--- src/rtl/mips_ctrl_pkg.sv ---
// rtl/mips_ctrl_pkg.sv - shared types and constants for the multicycle MIPS control FSM
package mips_ctrl_pkg;

  localparam int OPW = 6;
  localparam int STW = 4;

  typedef enum logic [STW-1:0] {
    S_FETCH  = 4'd0,
    S_DECODE = 4'd1,
    S_MEMADR = 4'd2,
    S_MEMRD  = 4'd3,
    S_MEMWB  = 4'd4,
    S_MEMWR  = 4'd5,
    S_EXEC   = 4'd6,
    S_ALUWB  = 4'd7,
    S_BRANCH = 4'd8,
    S_ADDIEX = 4'd9,
    S_ADDIWB = 4'd10,
    S_JUMP   = 4'd11
  } state_t;

  localparam logic [OPW-1:0] OP_RTYPE = 6'b000000;
  localparam logic [OPW-1:0] OP_LW    = 6'b100011;
  localparam logic [OPW-1:0] OP_SW    = 6'b101011;
  localparam logic [OPW-1:0] OP_BEQ   = 6'b000100;
  localparam logic [OPW-1:0] OP_ADDI  = 6'b001000;
  localparam logic [OPW-1:0] OP_J     = 6'b000010;

  localparam logic [1:0] ALUOP_ADD   = 2'b00;
  localparam logic [1:0] ALUOP_SUB   = 2'b01;
  localparam logic [1:0] ALUOP_FUNCT = 2'b10;

  localparam logic [1:0] PC_SRC_ALU    = 2'b00;
  localparam logic [1:0] PC_SRC_ALUOUT = 2'b01;
  localparam logic [1:0] PC_SRC_JUMP   = 2'b10;

  localparam logic [1:0] SRCB_REGB    = 2'b00;
  localparam logic [1:0] SRCB_FOUR    = 2'b01;
  localparam logic [1:0] SRCB_IMM     = 2'b10;
  localparam logic [1:0] SRCB_IMM_SH2 = 2'b11;

  // Raw per-state control; mem_write/ir_write/pc_write are qualified later by mem_ready.
  typedef struct packed {
    logic       mem_req;
    logic       mem_write;
    logic       iord;
    logic       ir_write;
    logic       pc_write;
    logic       branch;
    logic [1:0] pc_src;
    logic       alu_src_a;
    logic [1:0] alu_src_b;
    logic [1:0] aluop;
    logic       reg_write;
    logic       reg_dst;
    logic       mem_to_reg;
  } ctrl_word_t;

  localparam ctrl_word_t CW_IDLE = '0;

  function automatic logic op_supported(input logic [OPW-1:0] op);
    case (op)
      OP_RTYPE, OP_LW, OP_SW, OP_BEQ, OP_ADDI, OP_J: op_supported = 1'b1;
      default:                                       op_supported = 1'b0;
    endcase
  endfunction

endpackage

--- src/rtl/multicycle_controller_if.sv ---
// rtl/multicycle_controller_if.sv - control bundle between the FSM and the multicycle datapath
interface multicycle_controller_if #(
  parameter int OPW = 6,
  parameter int STW = 4
);
  logic [OPW-1:0] opcode;
  logic           zero;
  logic           mem_ready;
  logic           mem_req;
  logic           mem_write;
  logic           iord;
  logic           ir_write;
  logic           pc_en;
  logic [1:0]     pc_src;
  logic           alu_src_a;
  logic [1:0]     alu_src_b;
  logic [1:0]     aluop;
  logic           reg_write;
  logic           reg_dst;
  logic           mem_to_reg;
  logic           illegal_op;
  logic [STW-1:0] state;

  modport master (
    input  opcode, zero, mem_ready,
    output mem_req, mem_write, iord, ir_write, pc_en, pc_src, alu_src_a, alu_src_b,
           aluop, reg_write, reg_dst, mem_to_reg, illegal_op, state
  );

  modport slave (
    output opcode, zero, mem_ready,
    input  mem_req, mem_write, iord, ir_write, pc_en, pc_src, alu_src_a, alu_src_b,
           aluop, reg_write, reg_dst, mem_to_reg, illegal_op, state
  );
endinterface

--- src/rtl/ctrl_output_decoder.sv ---
// rtl/ctrl_output_decoder.sv - Moore decode of FSM state into the raw control word
module ctrl_output_decoder
  import mips_ctrl_pkg::*;
(
  input  state_t     state,
  output ctrl_word_t cw
);

  always_comb begin
    cw = CW_IDLE;
    case (state)
      S_FETCH: begin
        cw.mem_req   = 1'b1;
        cw.ir_write  = 1'b1;
        cw.pc_write  = 1'b1;
        cw.pc_src    = PC_SRC_ALU;
        cw.alu_src_b = SRCB_FOUR;
        cw.aluop     = ALUOP_ADD;
      end
      S_DECODE: begin
        // Speculatively compute the branch target into ALUOut.
        cw.alu_src_b = SRCB_IMM_SH2;
        cw.aluop     = ALUOP_ADD;
      end
      S_MEMADR: begin
        cw.alu_src_a = 1'b1;
        cw.alu_src_b = SRCB_IMM;
        cw.aluop     = ALUOP_ADD;
      end
      S_MEMRD: begin
        cw.mem_req = 1'b1;
        cw.iord    = 1'b1;
      end
      S_MEMWB: begin
        cw.reg_write  = 1'b1;
        cw.mem_to_reg = 1'b1;
      end
      S_MEMWR: begin
        cw.mem_req   = 1'b1;
        cw.iord      = 1'b1;
        cw.mem_write = 1'b1;
      end
      S_EXEC: begin
        cw.alu_src_a = 1'b1;
        cw.alu_src_b = SRCB_REGB;
        cw.aluop     = ALUOP_FUNCT;
      end
      S_ALUWB: begin
        cw.reg_write = 1'b1;
        cw.reg_dst   = 1'b1;
      end
      S_BRANCH: begin
        cw.alu_src_a = 1'b1;
        cw.alu_src_b = SRCB_REGB;
        cw.aluop     = ALUOP_SUB;
        cw.branch    = 1'b1;
        cw.pc_src    = PC_SRC_ALUOUT;
      end
      S_ADDIEX: begin
        cw.alu_src_a = 1'b1;
        cw.alu_src_b = SRCB_IMM;
        cw.aluop     = ALUOP_ADD;
      end
      S_ADDIWB: begin
        cw.reg_write = 1'b1;
      end
      S_JUMP: begin
        cw.pc_src   = PC_SRC_JUMP;
        cw.pc_write = 1'b1;
      end
      default: ;
    endcase
  end

endmodule

--- src/rtl/multicycle_controller.sv ---
// rtl/multicycle_controller.sv - main control FSM of the multicycle MIPS core
// Holds the state register and next-state logic; outputs decode from state, qualified by mem_ready/zero.
module multicycle_controller
  import mips_ctrl_pkg::*;
#(
  parameter int OPW = 6,
  parameter int STW = 4
) (
  input  logic                   clk,
  input  logic                   reset_n,
  multicycle_controller_if.master bus
);

  state_t         state_q;
  state_t         state_d;
  ctrl_word_t     cw;
  logic [OPW-1:0] opcode;
  logic           mem_ready;

  assign opcode    = bus.opcode;
  assign mem_ready = bus.mem_ready;

  always_comb begin
    state_d = state_q;
    case (state_q)
      S_FETCH:  if (mem_ready) state_d = S_DECODE;
      S_DECODE: begin
        case (opcode)
          OP_LW, OP_SW: state_d = S_MEMADR;
          OP_RTYPE:     state_d = S_EXEC;
          OP_BEQ:       state_d = S_BRANCH;
          OP_ADDI:      state_d = S_ADDIEX;
          OP_J:         state_d = S_JUMP;
          default:      state_d = S_FETCH;
        endcase
      end
      S_MEMADR: begin
        // IR is stable, so the opcode seen in DECODE is still valid here.
        if (opcode == OP_SW)      state_d = S_MEMWR;
        else if (opcode == OP_LW) state_d = S_MEMRD;
        else                      state_d = S_FETCH;
      end
      S_MEMRD:  if (mem_ready) state_d = S_MEMWB;
      S_MEMWB:  state_d = S_FETCH;
      S_MEMWR:  if (mem_ready) state_d = S_FETCH;
      S_EXEC:   state_d = S_ALUWB;
      S_ALUWB:  state_d = S_FETCH;
      S_BRANCH: state_d = S_FETCH;
      S_ADDIEX: state_d = S_ADDIWB;
      S_ADDIWB: state_d = S_FETCH;
      S_JUMP:   state_d = S_FETCH;
      default:  state_d = S_FETCH;
    endcase
  end

  always_ff @(posedge clk or negedge reset_n) begin
    if (!reset_n) state_q <= S_FETCH;
    else          state_q <= state_d;
  end

  ctrl_output_decoder u_dec (
    .state (state_q),
    .cw    (cw)
  );

  // Everything is held at zero while reset is asserted so an aborted instruction never writes.
  always_comb begin
    bus.mem_req    = 1'b0;
    bus.mem_write  = 1'b0;
    bus.iord       = 1'b0;
    bus.ir_write   = 1'b0;
    bus.pc_en      = 1'b0;
    bus.pc_src     = 2'b00;
    bus.alu_src_a  = 1'b0;
    bus.alu_src_b  = 2'b00;
    bus.aluop      = 2'b00;
    bus.reg_write  = 1'b0;
    bus.reg_dst    = 1'b0;
    bus.mem_to_reg = 1'b0;
    bus.illegal_op = 1'b0;
    bus.state      = STW'(S_FETCH);
    if (reset_n) begin
      bus.mem_req    = cw.mem_req;
      bus.mem_write  = cw.mem_write & mem_ready;
      bus.iord       = cw.iord;
      bus.ir_write   = cw.ir_write & mem_ready;
      // A PC write tied to a memory access (FETCH) waits for the access to complete.
      bus.pc_en      = (cw.pc_write & (~cw.mem_req | mem_ready)) | (cw.branch & bus.zero);
      bus.pc_src     = cw.pc_src;
      bus.alu_src_a  = cw.alu_src_a;
      bus.alu_src_b  = cw.alu_src_b;
      bus.aluop      = cw.aluop;
      bus.reg_write  = cw.reg_write;
      bus.reg_dst    = cw.reg_dst;
      bus.mem_to_reg = cw.mem_to_reg;
      bus.illegal_op = (state_q == S_DECODE) && !op_supported(opcode);
      bus.state      = STW'(state_q);
    end
  end

endmodule

--- src/flat_wrapper.sv ---
// flat-port wrapper written by rule: the top's interface ports become plain ports
module multicycle_controller_flat import mips_ctrl_pkg::*;
#(
  parameter int OPW = 6,
  parameter int STW = 4
)
  (clk, reset_n, bus_opcode, bus_zero, bus_mem_ready, bus_mem_req, bus_mem_write, bus_iord, bus_ir_write, bus_pc_en, bus_pc_src, bus_alu_src_a, bus_alu_src_b, bus_aluop, bus_reg_write, bus_reg_dst, bus_mem_to_reg, bus_illegal_op, bus_state);
  multicycle_controller_if #(.OPW(OPW), .STW(STW)) bus_i ();
  input  logic clk;
  input  logic reset_n;
  input wire logic [$bits(bus_i.opcode)-1:0] bus_opcode;
  input wire logic [$bits(bus_i.zero)-1:0] bus_zero;
  input wire logic [$bits(bus_i.mem_ready)-1:0] bus_mem_ready;
  output wire logic [$bits(bus_i.mem_req)-1:0] bus_mem_req;
  output wire logic [$bits(bus_i.mem_write)-1:0] bus_mem_write;
  output wire logic [$bits(bus_i.iord)-1:0] bus_iord;
  output wire logic [$bits(bus_i.ir_write)-1:0] bus_ir_write;
  output wire logic [$bits(bus_i.pc_en)-1:0] bus_pc_en;
  output wire logic [$bits(bus_i.pc_src)-1:0] bus_pc_src;
  output wire logic [$bits(bus_i.alu_src_a)-1:0] bus_alu_src_a;
  output wire logic [$bits(bus_i.alu_src_b)-1:0] bus_alu_src_b;
  output wire logic [$bits(bus_i.aluop)-1:0] bus_aluop;
  output wire logic [$bits(bus_i.reg_write)-1:0] bus_reg_write;
  output wire logic [$bits(bus_i.reg_dst)-1:0] bus_reg_dst;
  output wire logic [$bits(bus_i.mem_to_reg)-1:0] bus_mem_to_reg;
  output wire logic [$bits(bus_i.illegal_op)-1:0] bus_illegal_op;
  output wire logic [$bits(bus_i.state)-1:0] bus_state;
  assign bus_i.opcode = bus_opcode;
  assign bus_i.zero = bus_zero;
  assign bus_i.mem_ready = bus_mem_ready;
  assign bus_mem_req = bus_i.mem_req;
  assign bus_mem_write = bus_i.mem_write;
  assign bus_iord = bus_i.iord;
  assign bus_ir_write = bus_i.ir_write;
  assign bus_pc_en = bus_i.pc_en;
  assign bus_pc_src = bus_i.pc_src;
  assign bus_alu_src_a = bus_i.alu_src_a;
  assign bus_alu_src_b = bus_i.alu_src_b;
  assign bus_aluop = bus_i.aluop;
  assign bus_reg_write = bus_i.reg_write;
  assign bus_reg_dst = bus_i.reg_dst;
  assign bus_mem_to_reg = bus_i.mem_to_reg;
  assign bus_illegal_op = bus_i.illegal_op;
  assign bus_state = bus_i.state;
  multicycle_controller #(.OPW(OPW), .STW(STW)) u_core (.clk(clk), .reset_n(reset_n), .bus(bus_i));
endmodule
--- config.mk ---
export PLATFORM = ihp-sg13g2
export DESIGN_NAME = multicycle_controller_flat
export DESIGN_NICKNAME = d
export VERILOG_FILES = /design/src/rtl/mips_ctrl_pkg.sv /design/src/rtl/multicycle_controller_if.sv /design/src/rtl/ctrl_output_decoder.sv /design/src/rtl/multicycle_controller.sv /design/src/flat_wrapper.sv
export SDC_FILE = /design/constraint.sdc
export NUM_CORES = 1
export LEC_CHECK = 0
export CORE_MARGIN = 25
export CORE_UTILIZATION = 30
export DETAILED_ROUTE_END_ITERATION = 10
export DONT_BUFFER_PORTS = 1
export SYNTH_ARGS = -nofsm -noshare
export SYNTH_HDL_FRONTEND = slang
export SYNTH_HIERARCHICAL = 1
export SYNTH_SLANG_ARGS = --single-unit
export TNS_END_PERCENT = 50
--- constraint.sdc ---
create_clock -name clk -period 1.6 [get_ports clk]
set_clock_uncertainty 0.1 [all_clocks]
set_input_delay 0.32 -clock clk [delete_from_list [all_inputs] [get_ports clk]]
set_output_delay 0.32 -clock clk [all_outputs]
set_load 0.005 [all_outputs]
==> reports/metrics.csv, run 1 <==
stage;metric;value;unit
finish;largest reg by FF count;u_core/state_q;
routing;drt first pass iters;4;
floorplanning;Die Area;0.0131;sq mm
floorplanning;Tap Cells;0;
grt;largest net degree at the start of global routing;25;
finish;# nets final;119;
finish;commonest non-fill, non-tap cells in the layout;17 x and2_1, 8 x nor2_1, 8 x nand2b_1, 8 x nor2b_1;
timing;max-fanout violation count;0;
grt;gr ovfl total;0;
grt;antenna violations before repair;0;
finish;Largest regs;u_core/state_q x4;
synth;register area share after synthesis;15.7;%
cts;worst skew pair latency;0.14;ns
finish;utilization after layout;31.2;%
place;I/O Buffers;0;
routing;final wirelength;2.85;mm
synth;flop and latch count out of synthesis;4;
timing;Final Hold Viols;0;
routing;WL/cell;26.6;um
floorplanning;FP Rows;16;
grt;vias in the first global route;670;
run_status;status;finished clean;
floorplanning;IO Pins;30;
finish;share of cells above drive strength 1;10.3;%
floorplanning;Die Wd;115;um
power;pwr dens;448;mW/mm^2
cts;H-tree depth;1;
timing;setup violators final;0;
cts;TritonCTS clock tree;done;
synth;Mapped Nets;113;
synth;synthesized instance count;103;
synth;Yosys warning total;5;
critical_path;class of the most critical setup path;flip-flop to output port;
worst_hold_path;HP Class;input port to async pin;
synth;synthesized area;0.00125;sq mm
cts;Setup Buffers After CTS;0;
routing;Final ANT Viol Nets;0;
routing;initial DRC count;110;
routing;vias;701;
synth;Post-Syn Area per Cell;12.2;sq um
grt;first-pass GRT wire length;4.36;mm
power;Max VDD drop;1.73;mV
critical_path;worst-path fanout max;8;
timing;shortest period the worst path allows;1.43;ns
grt;GR Util All Layers;3.08;%
power;Pleak;166;nW
synth;Yosys cell types;31;
cts;PostCTS Resize Cnt;0;
timing;fin crit share;89.3;%
critical_path;Worst setup SP type;flip-flop;
floorplanning;Initial Utilization;32.4;%
timing;worst slew pin tran;0.201;ns
floorplanning;Die H;115;um
timing;final hold slack;0.178;ns
critical_path;Worst EP arrival;1.01;ns
finish;max reg flops;4;
cts;Reg clk slew, reported paths;0.03;ns
floorplanning;Core Box Area;0.00386;sq mm
flow_run;max_cap viols;0;
cts;Clock Sinks;4;
routing;Vias/cell;6.55;
cts;post-cts hold buffer count;0;
place;DP HPWL;2.35;mm
timing;setup TNS;0;ns
cts;clk buf depth;2;
timing;Max Freq;700;MHz
finish;commonest non-fill, non-tap cell in the layout;and2_1;
finish;Ant. Diodes;0;
critical_path;Setup crit end kind;output port;
cts;CTS Buf Count;3;
timing;max_slew headroom;92.0;%
routing;detailed-route DRC error count;0;
synth;Synth Flop Type;dfrbpq_1;
place;Final GP Congestion;0.500;
power;overall power;0.000539;W
cts;clk root buf;buf_2;
timing;RSZ-0062 raised after global routing;false;
timing;Pins Over Slew Limit;0;
critical_path;WP data required;1.18;ns
finish;synth-to-layout area growth;-3.77;%
worst max-delay path: stages, from the launching register on:
cell and delay (ns):
dfrbpq_1 0.24, xor2_1 0.13, o21ai_1 0.11, nor2b_1 0.15
nand2b_1 0.07, a22oi_1 0.09, nor2b_1 0.08
cell type report:
type | count | area (sq um)
sequential | 4 | 196
inverter | 2 | 10.9
timing repair buffer | 8 | 59.9
clock buffer | 3 | 27.2
multi-input combinational | 90 | 911
fill | 286 | 2660
synthesized netlist by cell type (all sizes together), types with 2 or more instances:
library cell  number  share of area, %
a221oi             2               2.3
and2              17                12
nor2b              8               5.8
or2                2               1.6
nand3              3               2.2
nand3b             2               2.0
nor3               6               5.5
nor4               2               2.6
inv                2              0.87
and3               2               2.0
dfrbpq             4                16
o21ai              6               4.3
nor2               9               5.5
or3                3               3.2
a21oi              7               5.1
nand2              4               2.3
nand2b             9               7.0
xor2               2               2.3
buf                7                11
xnor2              2               2.3
a22oi              2               1.7
metal layers:
metal   up-vias  global-route usage (%)  wire length (um)
Metal1      362                       -                 -
Metal2      320                    9.27              1770
Metal3       19                    3.76              1030
Metal4        0                       0                43
Metal5        -                       0                 0
cells by family after synthesis:
family                 Yosys count  synth area share, %
AO/OA/AOI/OAI                   17                 13.5
XOR/XNOR                         4                 4.64
buffers and inverters            9                 11.6
flip-flops                       4                 15.7
multiplexers                     1                 1.45
AND/OR/NAND/NOR                 68                 53.2
stage by stage:
stage	cell area [sq um]	std cells	worst slack (ns)
after CTS	1200	107	0.175
after floorplan	1250	103	0.331
after global routing	1200	107	0.0436
after detailed placement	1180	104	0.336
final	1200	107	0.171
after global placement	1180	104	0.364
worst paths after layout:
| path | startpoint | endpoint | slack, ns | depth (start not counted) |
|---|---|---|---|---|
| max | u_core/state_q[2]$_DFFE_PN0P_ | bus_pc_en | 0.17 | 6 |
| min | reset_n | u_core/state_q[3]$_DFFE_PN0P_ | 0.18 | 0 |
| max reg2reg | u_core/state_q[0]$_DFFE_PN0P_ | u_core/state_q[0]$_DFFE_PN0P_ | 0.52 | 5 |
| min reg2reg | u_core/state_q[3]$_DFFE_PN0P_ | u_core/state_q[0]$_DFFE_PN0P_ | 0.28 | 1 |
| max in group asynchronous | reset_n | u_core/state_q[0]$_DFFE_PN0P_ | 1.20 | 0 |
| min in group clk | bus_opcode[3] | u_core/state_q[2]$_DFFE_PN0P_ | 0.22 | 2 |
power breakdown:
group	switching (W)	internal (W)
Sequential	0.0000224	0.000166
Combinational	0.000150	0.000140
Clock	0.0000245	0.0000365
Total	0.000197	0.000342
Power figures use the tool's default switching activity.
==> run 2, diff against run 1 <==
CORE_AREA = 25 25 88 91   (was unset)
CORE_MARGIN = unset   (was 25)
CORE_UTILIZATION = unset   (was 30)
DIE_AREA = 0 0 113 116   (was unset)
SYNTH_HIERARCHICAL = unset   (was 1)
clock period = 1.2 ns   (was 1.6 ns; I/O delays follow)
==> reports/metrics.csv, run 2 <==
stage;metric;value;unit;change
power;Max VDD drop;6.69;mV;+290%
finish;Multi-input gate area;835;sq um;-8.4%
critical_path;Setup crit end kind;output port;;
place;placed inst area;0.00116;sq mm;-1.2%
place;placed cell count;112;;+7.7%
synth;synthesized instance count;99;;-3.9%
timing;fin crit share;96.2;%;
routing;initial DRC count;78;;-29%
grt;vias in the first global route;762;;+14%
finish;commonest non-fill, non-tap cell in the layout;nor2_1;;
flow_run;max_cap viols;0;;unchanged
finish;Largest regs;u_core.state_q x4;;
finish;fillers;283;;-1.0%
power;pwr dens;871;mW/mm^2;+94%
routing;vias;766;;+9.3%
critical_path;WP data required;0.86;ns;-0.32 ns
synth;simple-gate portion of the synthesized area;49.0;%;-4.2 points
synth;Post-Syn Area per Cell;10.8;sq um;-11%
cts;clk root buf;buf_2;;
cts;H-tree depth;1;;unchanged
synth;Yosys warning total;1;;-4
synth;post-synthesis compound-gate area fraction;19.1;%;+5.7 points
critical_path;worst r2r path cells;6;;+1
floorplanning;Core Box Area;0.00401;sq mm;+3.9%
cts;TritonCTS clock tree;done;;
worst_hold_path;HP Class;input port to async pin;;
timing;Setup WS post-layout;0.0451;ns;-0.126 ns
routing;final wirelength;3.35;mm;+18%
finish;Sequential cell area;201;sq um;+2.8%
synth;largest family of logic cells by synthesized area;simple AND/OR/NAND/NOR gates;;
synth;Synth Flop Type;dfrbpq_1;;
routing;drt first pass iters;4;;unchanged
timing;Max Freq;866;MHz;
synth;Yosys cell types;25;;-19%
synth;synth top area cells;dfrbpq_1 18%, nor2_1 13%, nand2_1 9.5%, nor3_1 6.8%, o21ai_1 5.9%;;
synth;cell taking the most area after synthesis;dfrbpq_1;;
cts;worst skew pair latency;0.13;ns;about the same
place;Setup WS pre-CTS;-0.0258;ns;-0.362 ns
floorplanning;Initial Utilization;26.7;%;-5.7 points
critical_path;class of the most critical setup path;flip-flop to output port;;
grt;GR Util All Layers;3.57;%;+0.49 points
cts;post-cts hold buffer count;0;;unchanged
floorplanning;Die Area;0.0131;sq mm;-0.19%
timing;RSZ-0062 raised after global routing;true;;
timing;max-fanout violation count;0;;unchanged
routing;Vias/cell;6.60;;+0.79%
synth;area share of the largest cell type after synthesis;18.3;%;+2.7 points
grt;antenna violations before repair;0;;unchanged
finish;Ant. Diodes;0;;unchanged
timing;setup TNS;0;ns;unchanged
synth;register area share after synthesis;18.3;%;+2.7 points
finish;post-route cell area;0.00130;sq mm;+8.3%
timing;Final Hold Viols;0;;unchanged
finish;share of cells above drive strength 1;26.7;%;+16 points
synth;Commonest cells post-synth;19 x nor2_1, 14 x nand2_1, 8 x nor3_1;;
grt;first-pass GRT wire length;5.17;mm;+18%
timing;Pins Over Slew Limit;0;;unchanged
finish;synth-to-layout area growth;21.9;%;
floorplanning;FP Rows;17;;+1
synth;most common cell in the netlist;nor2_1;;
routing;Final ANT Viol Nets;0;;unchanged
timing;max_slew headroom;92.4;%;+0.44 points
cts;Reg clk slew, reported paths;0.03;ns;about the same
cts;clk buf depth;2;;unchanged
synth;Mapped Nets;109;;-3.5%
floorplanning;IO Pins;30;;unchanged
floorplanning;Die H;116;um;+1.2%
timing;shortest period the worst path allows;1.15;ns;
grt;largest net degree at the start of global routing;9;;-64%
run_status;status;finished clean;;
routing;WL/cell;28.9;um;+8.7%
floorplanning;Tap Cells;0;;unchanged
synth;synthesized area;0.00107;sq mm;-14%
synth;post-synthesis xor/xnor area fraction;4.07;%;-0.57 points
place;DP HPWL;2.74;mm;+17%
finish;largest reg by FF count;u_core.state_q;;
place;Final GP Congestion;0.517;;+3.3%
floorplanning;Die Wd;113;um;-1.4%
timing;final hold slack;0.103;ns;-0.0753 ns
finish;# nets final;128;;+7.6%
timing;worst slew pin tran;0.190;ns;-0.0110 ns
place;I/O Buffers;0;;unchanged
grt;gr ovfl total;0;;unchanged
finish;fin cells;116;;+8.4%
critical_path;Worst EP arrival;0.81;ns;-0.20 ns
cts;CTS Buf Count;3;;unchanged
critical_path;worst-path fanout max;8;;unchanged
finish;commonest non-fill, non-tap cells in the layout;15 x nor2_1, 11 x nand2_1, 10 x buf_2, 10 x buf_1, 7 x o21ai_1;;
critical_path;Worst setup SP type;flip-flop;;
power;Pleak;173;nW;+4.2%
timing;setup violators final;0;;unchanged
synth;flop and latch count out of synthesis;4;;unchanged
synth;mux cell area share after synthesis;0;%;-1.4 points
routing;detailed-route DRC error count;0;;unchanged
finish;max reg flops;4;;unchanged
cts;Clock Sinks;4;;unchanged
-- run 2: cell count changes after synthesis, sizes merged, moves of 2 or more --
cell and change:
nand3b -2, and2 -16, nand2 +10, nand2b -6, nor4 +2, nor2b -6
inv +4, and3 -2, a21o +2, nor3 +3, nand3 -2, nor2 +10
-- run 2: through the flow --
| step | utilization, % | power (W) |
|---|---|---|
| 6_report | 32.5 | 0.00114 |
| 5_1_grt | 32.5 | 0.00122 |
| 4_1_cts | 30.8 | 0.00107 |
| 3_5_place_dp | 29.0 | 0.000941 |
| 3_3_place_gp | 29.0 | 0.000923 |
| 2_1_floorplan | - | 0.000729 |
-- run 2: logic make-up (layout without fill, tap and decap cells) --
kind of cell / after synthesis / count (layout)
simple gates: 60 / 60
compound gates: 20 / 20
buf+inv: 12 / 29
flops: 4 / 4
xor+xnor: 3 / 3
-- run 2: report_power, final --
part	internal [W]	switching (W)
combinational	0.000324	0.000432
clock	0.0000487	0.0000309
sequential	0.000262	0.0000384
total	0.000635	0.000501
-- run 2: final timing paths --
check | startpoint | end | slack [ns]
max | u_core.state_q[1]$_DFFE_PN0P_ | bus_reg_write | 0.05
min | reset_n | u_core.state_q[2]$_DFFE_PN0P_ | 0.10
max reg2reg | u_core.state_q[1]$_DFFE_PN0P_ | u_core.state_q[0]$_DFFE_PN0P_ | 0.08
min reg2reg | u_core.state_q[0]$_DFFE_PN0P_ | u_core.state_q[3]$_DFFE_PN0P_ | 0.23
max in group asynchronous | reset_n | u_core.state_q[3]$_DFFE_PN0P_ | 0.88
min in group clk | bus_mem_ready | u_core.state_q[0]$_DFFE_PN0P_ | 0.22
-- run 2: repair_timing --
item / in CTS / in global routing
gates resized for setup: 10 / 15
pin swaps: 0 / 6
setup endpoints to repair: 9 / 14
setup buffers: 0 / 1
-- run 2: area by class of cell --
class / count / share of cell area (%)
clock buffers: 3 / 2.09
inverters: 6 / 2.64
multi-input cells: 83 / 64.0
flip-flops and latches: 4 / 15.4
repair buffers: 20 / 15.9
-- run 2: layer usage --
| metal | wire length, um | global-route usage (%) | vias to the layer above |
|---|---|---|---|
| Metal1 | - | - | 376 |
| Metal2 | 1790 | 9.28 | 365 |
| Metal3 | 1420 | 5.32 | 25 |
| Metal4 | 144 | 0.0703 | 0 |
| Metal5 | 0 | 0 | - |
-- run 2: worst max-delay path, stage by stage (launching register included) --
cell and delay [ns]:
dfrbpq_2 0.19, buf_8 0.09, inv_1 0.11, nand2_1 0.07
o21ai_1 0.05, a22oi_1 0.09, nor2_2 0.08
==> run 3, diff against run 2 <==
==> constraint.sdc (replaced) <==
create_clock -name clk -period 1.2 [get_ports clk]
set_clock_uncertainty 0.1 [all_clocks]
set_input_delay 0.24 -clock clk [delete_from_list [all_inputs] [get_ports clk]]
set_output_delay 0.24 -clock clk [all_outputs]
set_load 0.01 [all_outputs]
==> reports/metrics.csv, run 3 (synthesis results as in run 2) <==
stage;metric;value;unit;change
power;Max VDD drop;9.42;mV;+41%
place;DP HPWL;2.59;mm;-5.4%
cts;clk buf depth;2;;unchanged
routing;detailed-route DRC error count;0;;unchanged
timing;shortest period the worst path allows;1.20;ns;+0.0429 ns
finish;Ant. Diodes;0;;unchanged
finish;utilization after layout;34.4;%;+1.9 points
critical_path;Worst EP arrival;1.13;ns;+0.32 ns
floorplanning;IO Pins;30;;unchanged
timing;RSZ-0062 raised after global routing;true;;
grt;antenna violations before repair;0;;unchanged
run_status;status;finished clean;;
timing;Max Freq;835;MHz;-3.6%
cts;CTS Buf Count;3;;unchanged
timing;Pins Over Slew Limit;0;;unchanged
flow_run;max_cap viols;0;;unchanged
timing;Final Hold Viols;0;;unchanged
floorplanning;FP Rows;17;;unchanged
routing;drt first pass iters;4;;unchanged
routing;Final ANT Viol Nets;0;;unchanged
critical_path;Crit path largest cell delay;0.25;ns;+0.06 ns
floorplanning;Die H;116;um;unchanged
floorplanning;Initial Utilization;26.7;%;unchanged
power;Pleak;169;nW;-2.3%
critical_path;Bufs and invs on worst path;1;;-1
critical_path;worst-path fanout max;6;;-2
timing;max_slew headroom;90.0;%;-2.4 points
routing;Vias/cell;6.43;;-2.6%
critical_path;worst r2r path cells;6;;unchanged
finish;max reg flops;4;;unchanged
place;placed inst area;0.00115;sq mm;-0.94%
routing;final wirelength;3.53;mm;+5.2%
floorplanning;Tap Cells;0;;unchanged
critical_path;class of the most critical setup path;flip-flop to flip-flop;;
grt;vias in the first global route;684;;-10%
critical_path;Worst setup SP type;flip-flop;;
finish;# nets final;134;;+4.7%
timing;max-fanout violation count;0;;unchanged
finish;commonest non-fill, non-tap cell in the layout;nor2_1;;
critical_path;WP data required;1.13;ns;+0.27 ns
timing;final hold slack;0.0771;ns;-0.0259 ns
place;I/O Buffers;0;;unchanged
floorplanning;Die Area;0.0131;sq mm;unchanged
cts;TritonCTS clock tree;done;;
critical_path;CP delay by family, top;compound AO/OA/AOI/OAI gates;;
floorplanning;Die Wd;113;um;unchanged
critical_path;Crit-path slowest cell;a221oi_1;;
routing;top layer in use;Metal4;;
routing;initial DRC count;174;;+120%
finish;commonest non-fill, non-tap cells in the layout;15 x nor2_1, 14 x buf_1, 12 x buf_2;;
timing;fin crit share;99.8;%;+3.6 points
grt;GR Util All Layers;3.42;%;-0.15 points
finish;synth-to-layout area growth;29.0;%;
place;Final GP Congestion;0.527;;+2.0%
finish;post-route cell area;0.00138;sq mm;+5.8%
routing;vias;785;;+2.5%
critical_path;Crit. path cell count;6;;unchanged
routing;wl on Metal2;2.07;mm;+15%
critical_path;CP Cell Sequence;buf_2, or2_1, a21oi_1, a221oi_1, or3_1, o21ai_1;;
routing;wire length on Metal3;1.19;mm;-16%
timing;worst slew pin tran;0.251;ns;+0.0607 ns
finish;fin cells;122;;+5.2%
cts;Clock Sinks;4;;unchanged
grt;first-pass GRT wire length;4.85;mm;-6.3%
timing;setup violators final;0;;unchanged
grt;gr ovfl total;0;;unchanged
finish;largest reg by FF count;u_core.state_q;;
cts;H-tree depth;1;;unchanged
routing;Metal4 wire length;267;um;+85%
cts;Reg clk slew, reported paths;0.04;ns;about the same
power;pwr dens;868;mW/mm^2;-0.26%
place;placed cell count;110;;-1.8%
critical_path;Setup crit end kind;flip-flop;;
finish;Largest regs;u_core.state_q x4;;
routing;WL/cell;28.9;um;about the same
worst_hold_path;HP Class;input port to async pin;;
grt;largest net degree at the start of global routing;9;;unchanged
cts;clk root buf;buf_2;;
floorplanning;Core Box Area;0.00401;sq mm;unchanged
cts;worst skew pair latency;0.16;ns;+0.03 ns
finish;fillers;278;;-1.8%
finish;share of cells above drive strength 1;34.4;%;+7.7 points
==> run 3: cell types whose count changed in the layout (fill, tap and decap cells not counted), moves of 2 or more <==
cell / before / now
nand2_2: 3 / 6
inv_1: 5 / 3
buf_1: 10 / 14
buf_2: 10 / 12
nand2_1: 11 / 8
==> run 3: routing by layer <==
layer	global-route usage (%)	vias to the layer above
Metal1	-	387
Metal2	10.1	361
Metal5	0	-
Metal3	4.17	37
Metal4	0	0
==> run 3: worst paths after layout <==
| kind | from | end | slack, ns |
|---|---|---|---|
| max reg2reg | u_core.state_q[2]$_DFFE_PN0P_ | u_core.state_q[1]$_DFFE_PN0P_ | 0.002 |
| min in group clk | bus_mem_ready | u_core.state_q[0]$_DFFE_PN0P_ | 0.15 |
| min | reset_n | u_core.state_q[2]$_DFFE_PN0P_ | 0.08 |
| min reg2reg | u_core.state_q[0]$_DFFE_PN0P_ | u_core.state_q[2]$_DFFE_PN0P_ | 0.29 |
| max | u_core.state_q[2]$_DFFE_PN0P_ | u_core.state_q[1]$_DFFE_PN0P_ | 0.002 |
| max in group asynchronous | reset_n | u_core.state_q[3]$_DFFE_PN0P_ | 0.89 |
==> run 3: worst register-to-register path, delay by kind of cell (launching register included) <==
kind / cells / stage delay, ns
AND/OR/NAND/NOR: 2 / 0.24
buffers and inverters: 1 / 0.12
AO/OA/AOI/OAI: 3 / 0.37
flip-flops: 1 / 0.23
==> run 3: area by class of cell <==
type / count / area, sq um / area share, %
Multi-Input combinational cell: 83 / 864 / 62.5
Clock buffer: 3 / 27.2 / 1.97
Timing Repair Buffer: 26 / 245 / 17.7
Inverter: 6 / 41.7 / 3.02
Sequential cell: 4 / 203 / 14.7
==> run 3: timing repair <==
action                     4_1_cts  5_1_grt
pin swaps                        2        8
setup buffers                    0        9
hold buffers                     0        0
cloned                           0        0
setup endpoints to repair       11       13
gates resized for setup         11       21
hold endpoints to repair         0        0
==> run 3: metrics by stage <==
| step | setup TNS [ns] | total power [W] | setup slack [ns] |
|---|---|---|---|
| after floorplan | 0 | 0.000756 | 0.0177 |
| after global placement | 0 | 0.000913 | 0.0368 |
| after detailed placement | 0 | 0.000920 | 0.0205 |
| after CTS | -0.00651 | 0.00104 | -0.00326 |
| after global routing | -0.283 | 0.00128 | -0.0771 |
| final | 0 | 0.00120 | 0.00228 |
==> run 3: power by group <==
group | total, W | internal [W] | switching (W)
Combinational | 0.000780 | 0.000322 | 0.000458
Sequential | 0.000322 | 0.000263 | 0.0000595
Clock | 0.0000967 | 0.0000491 | 0.0000474
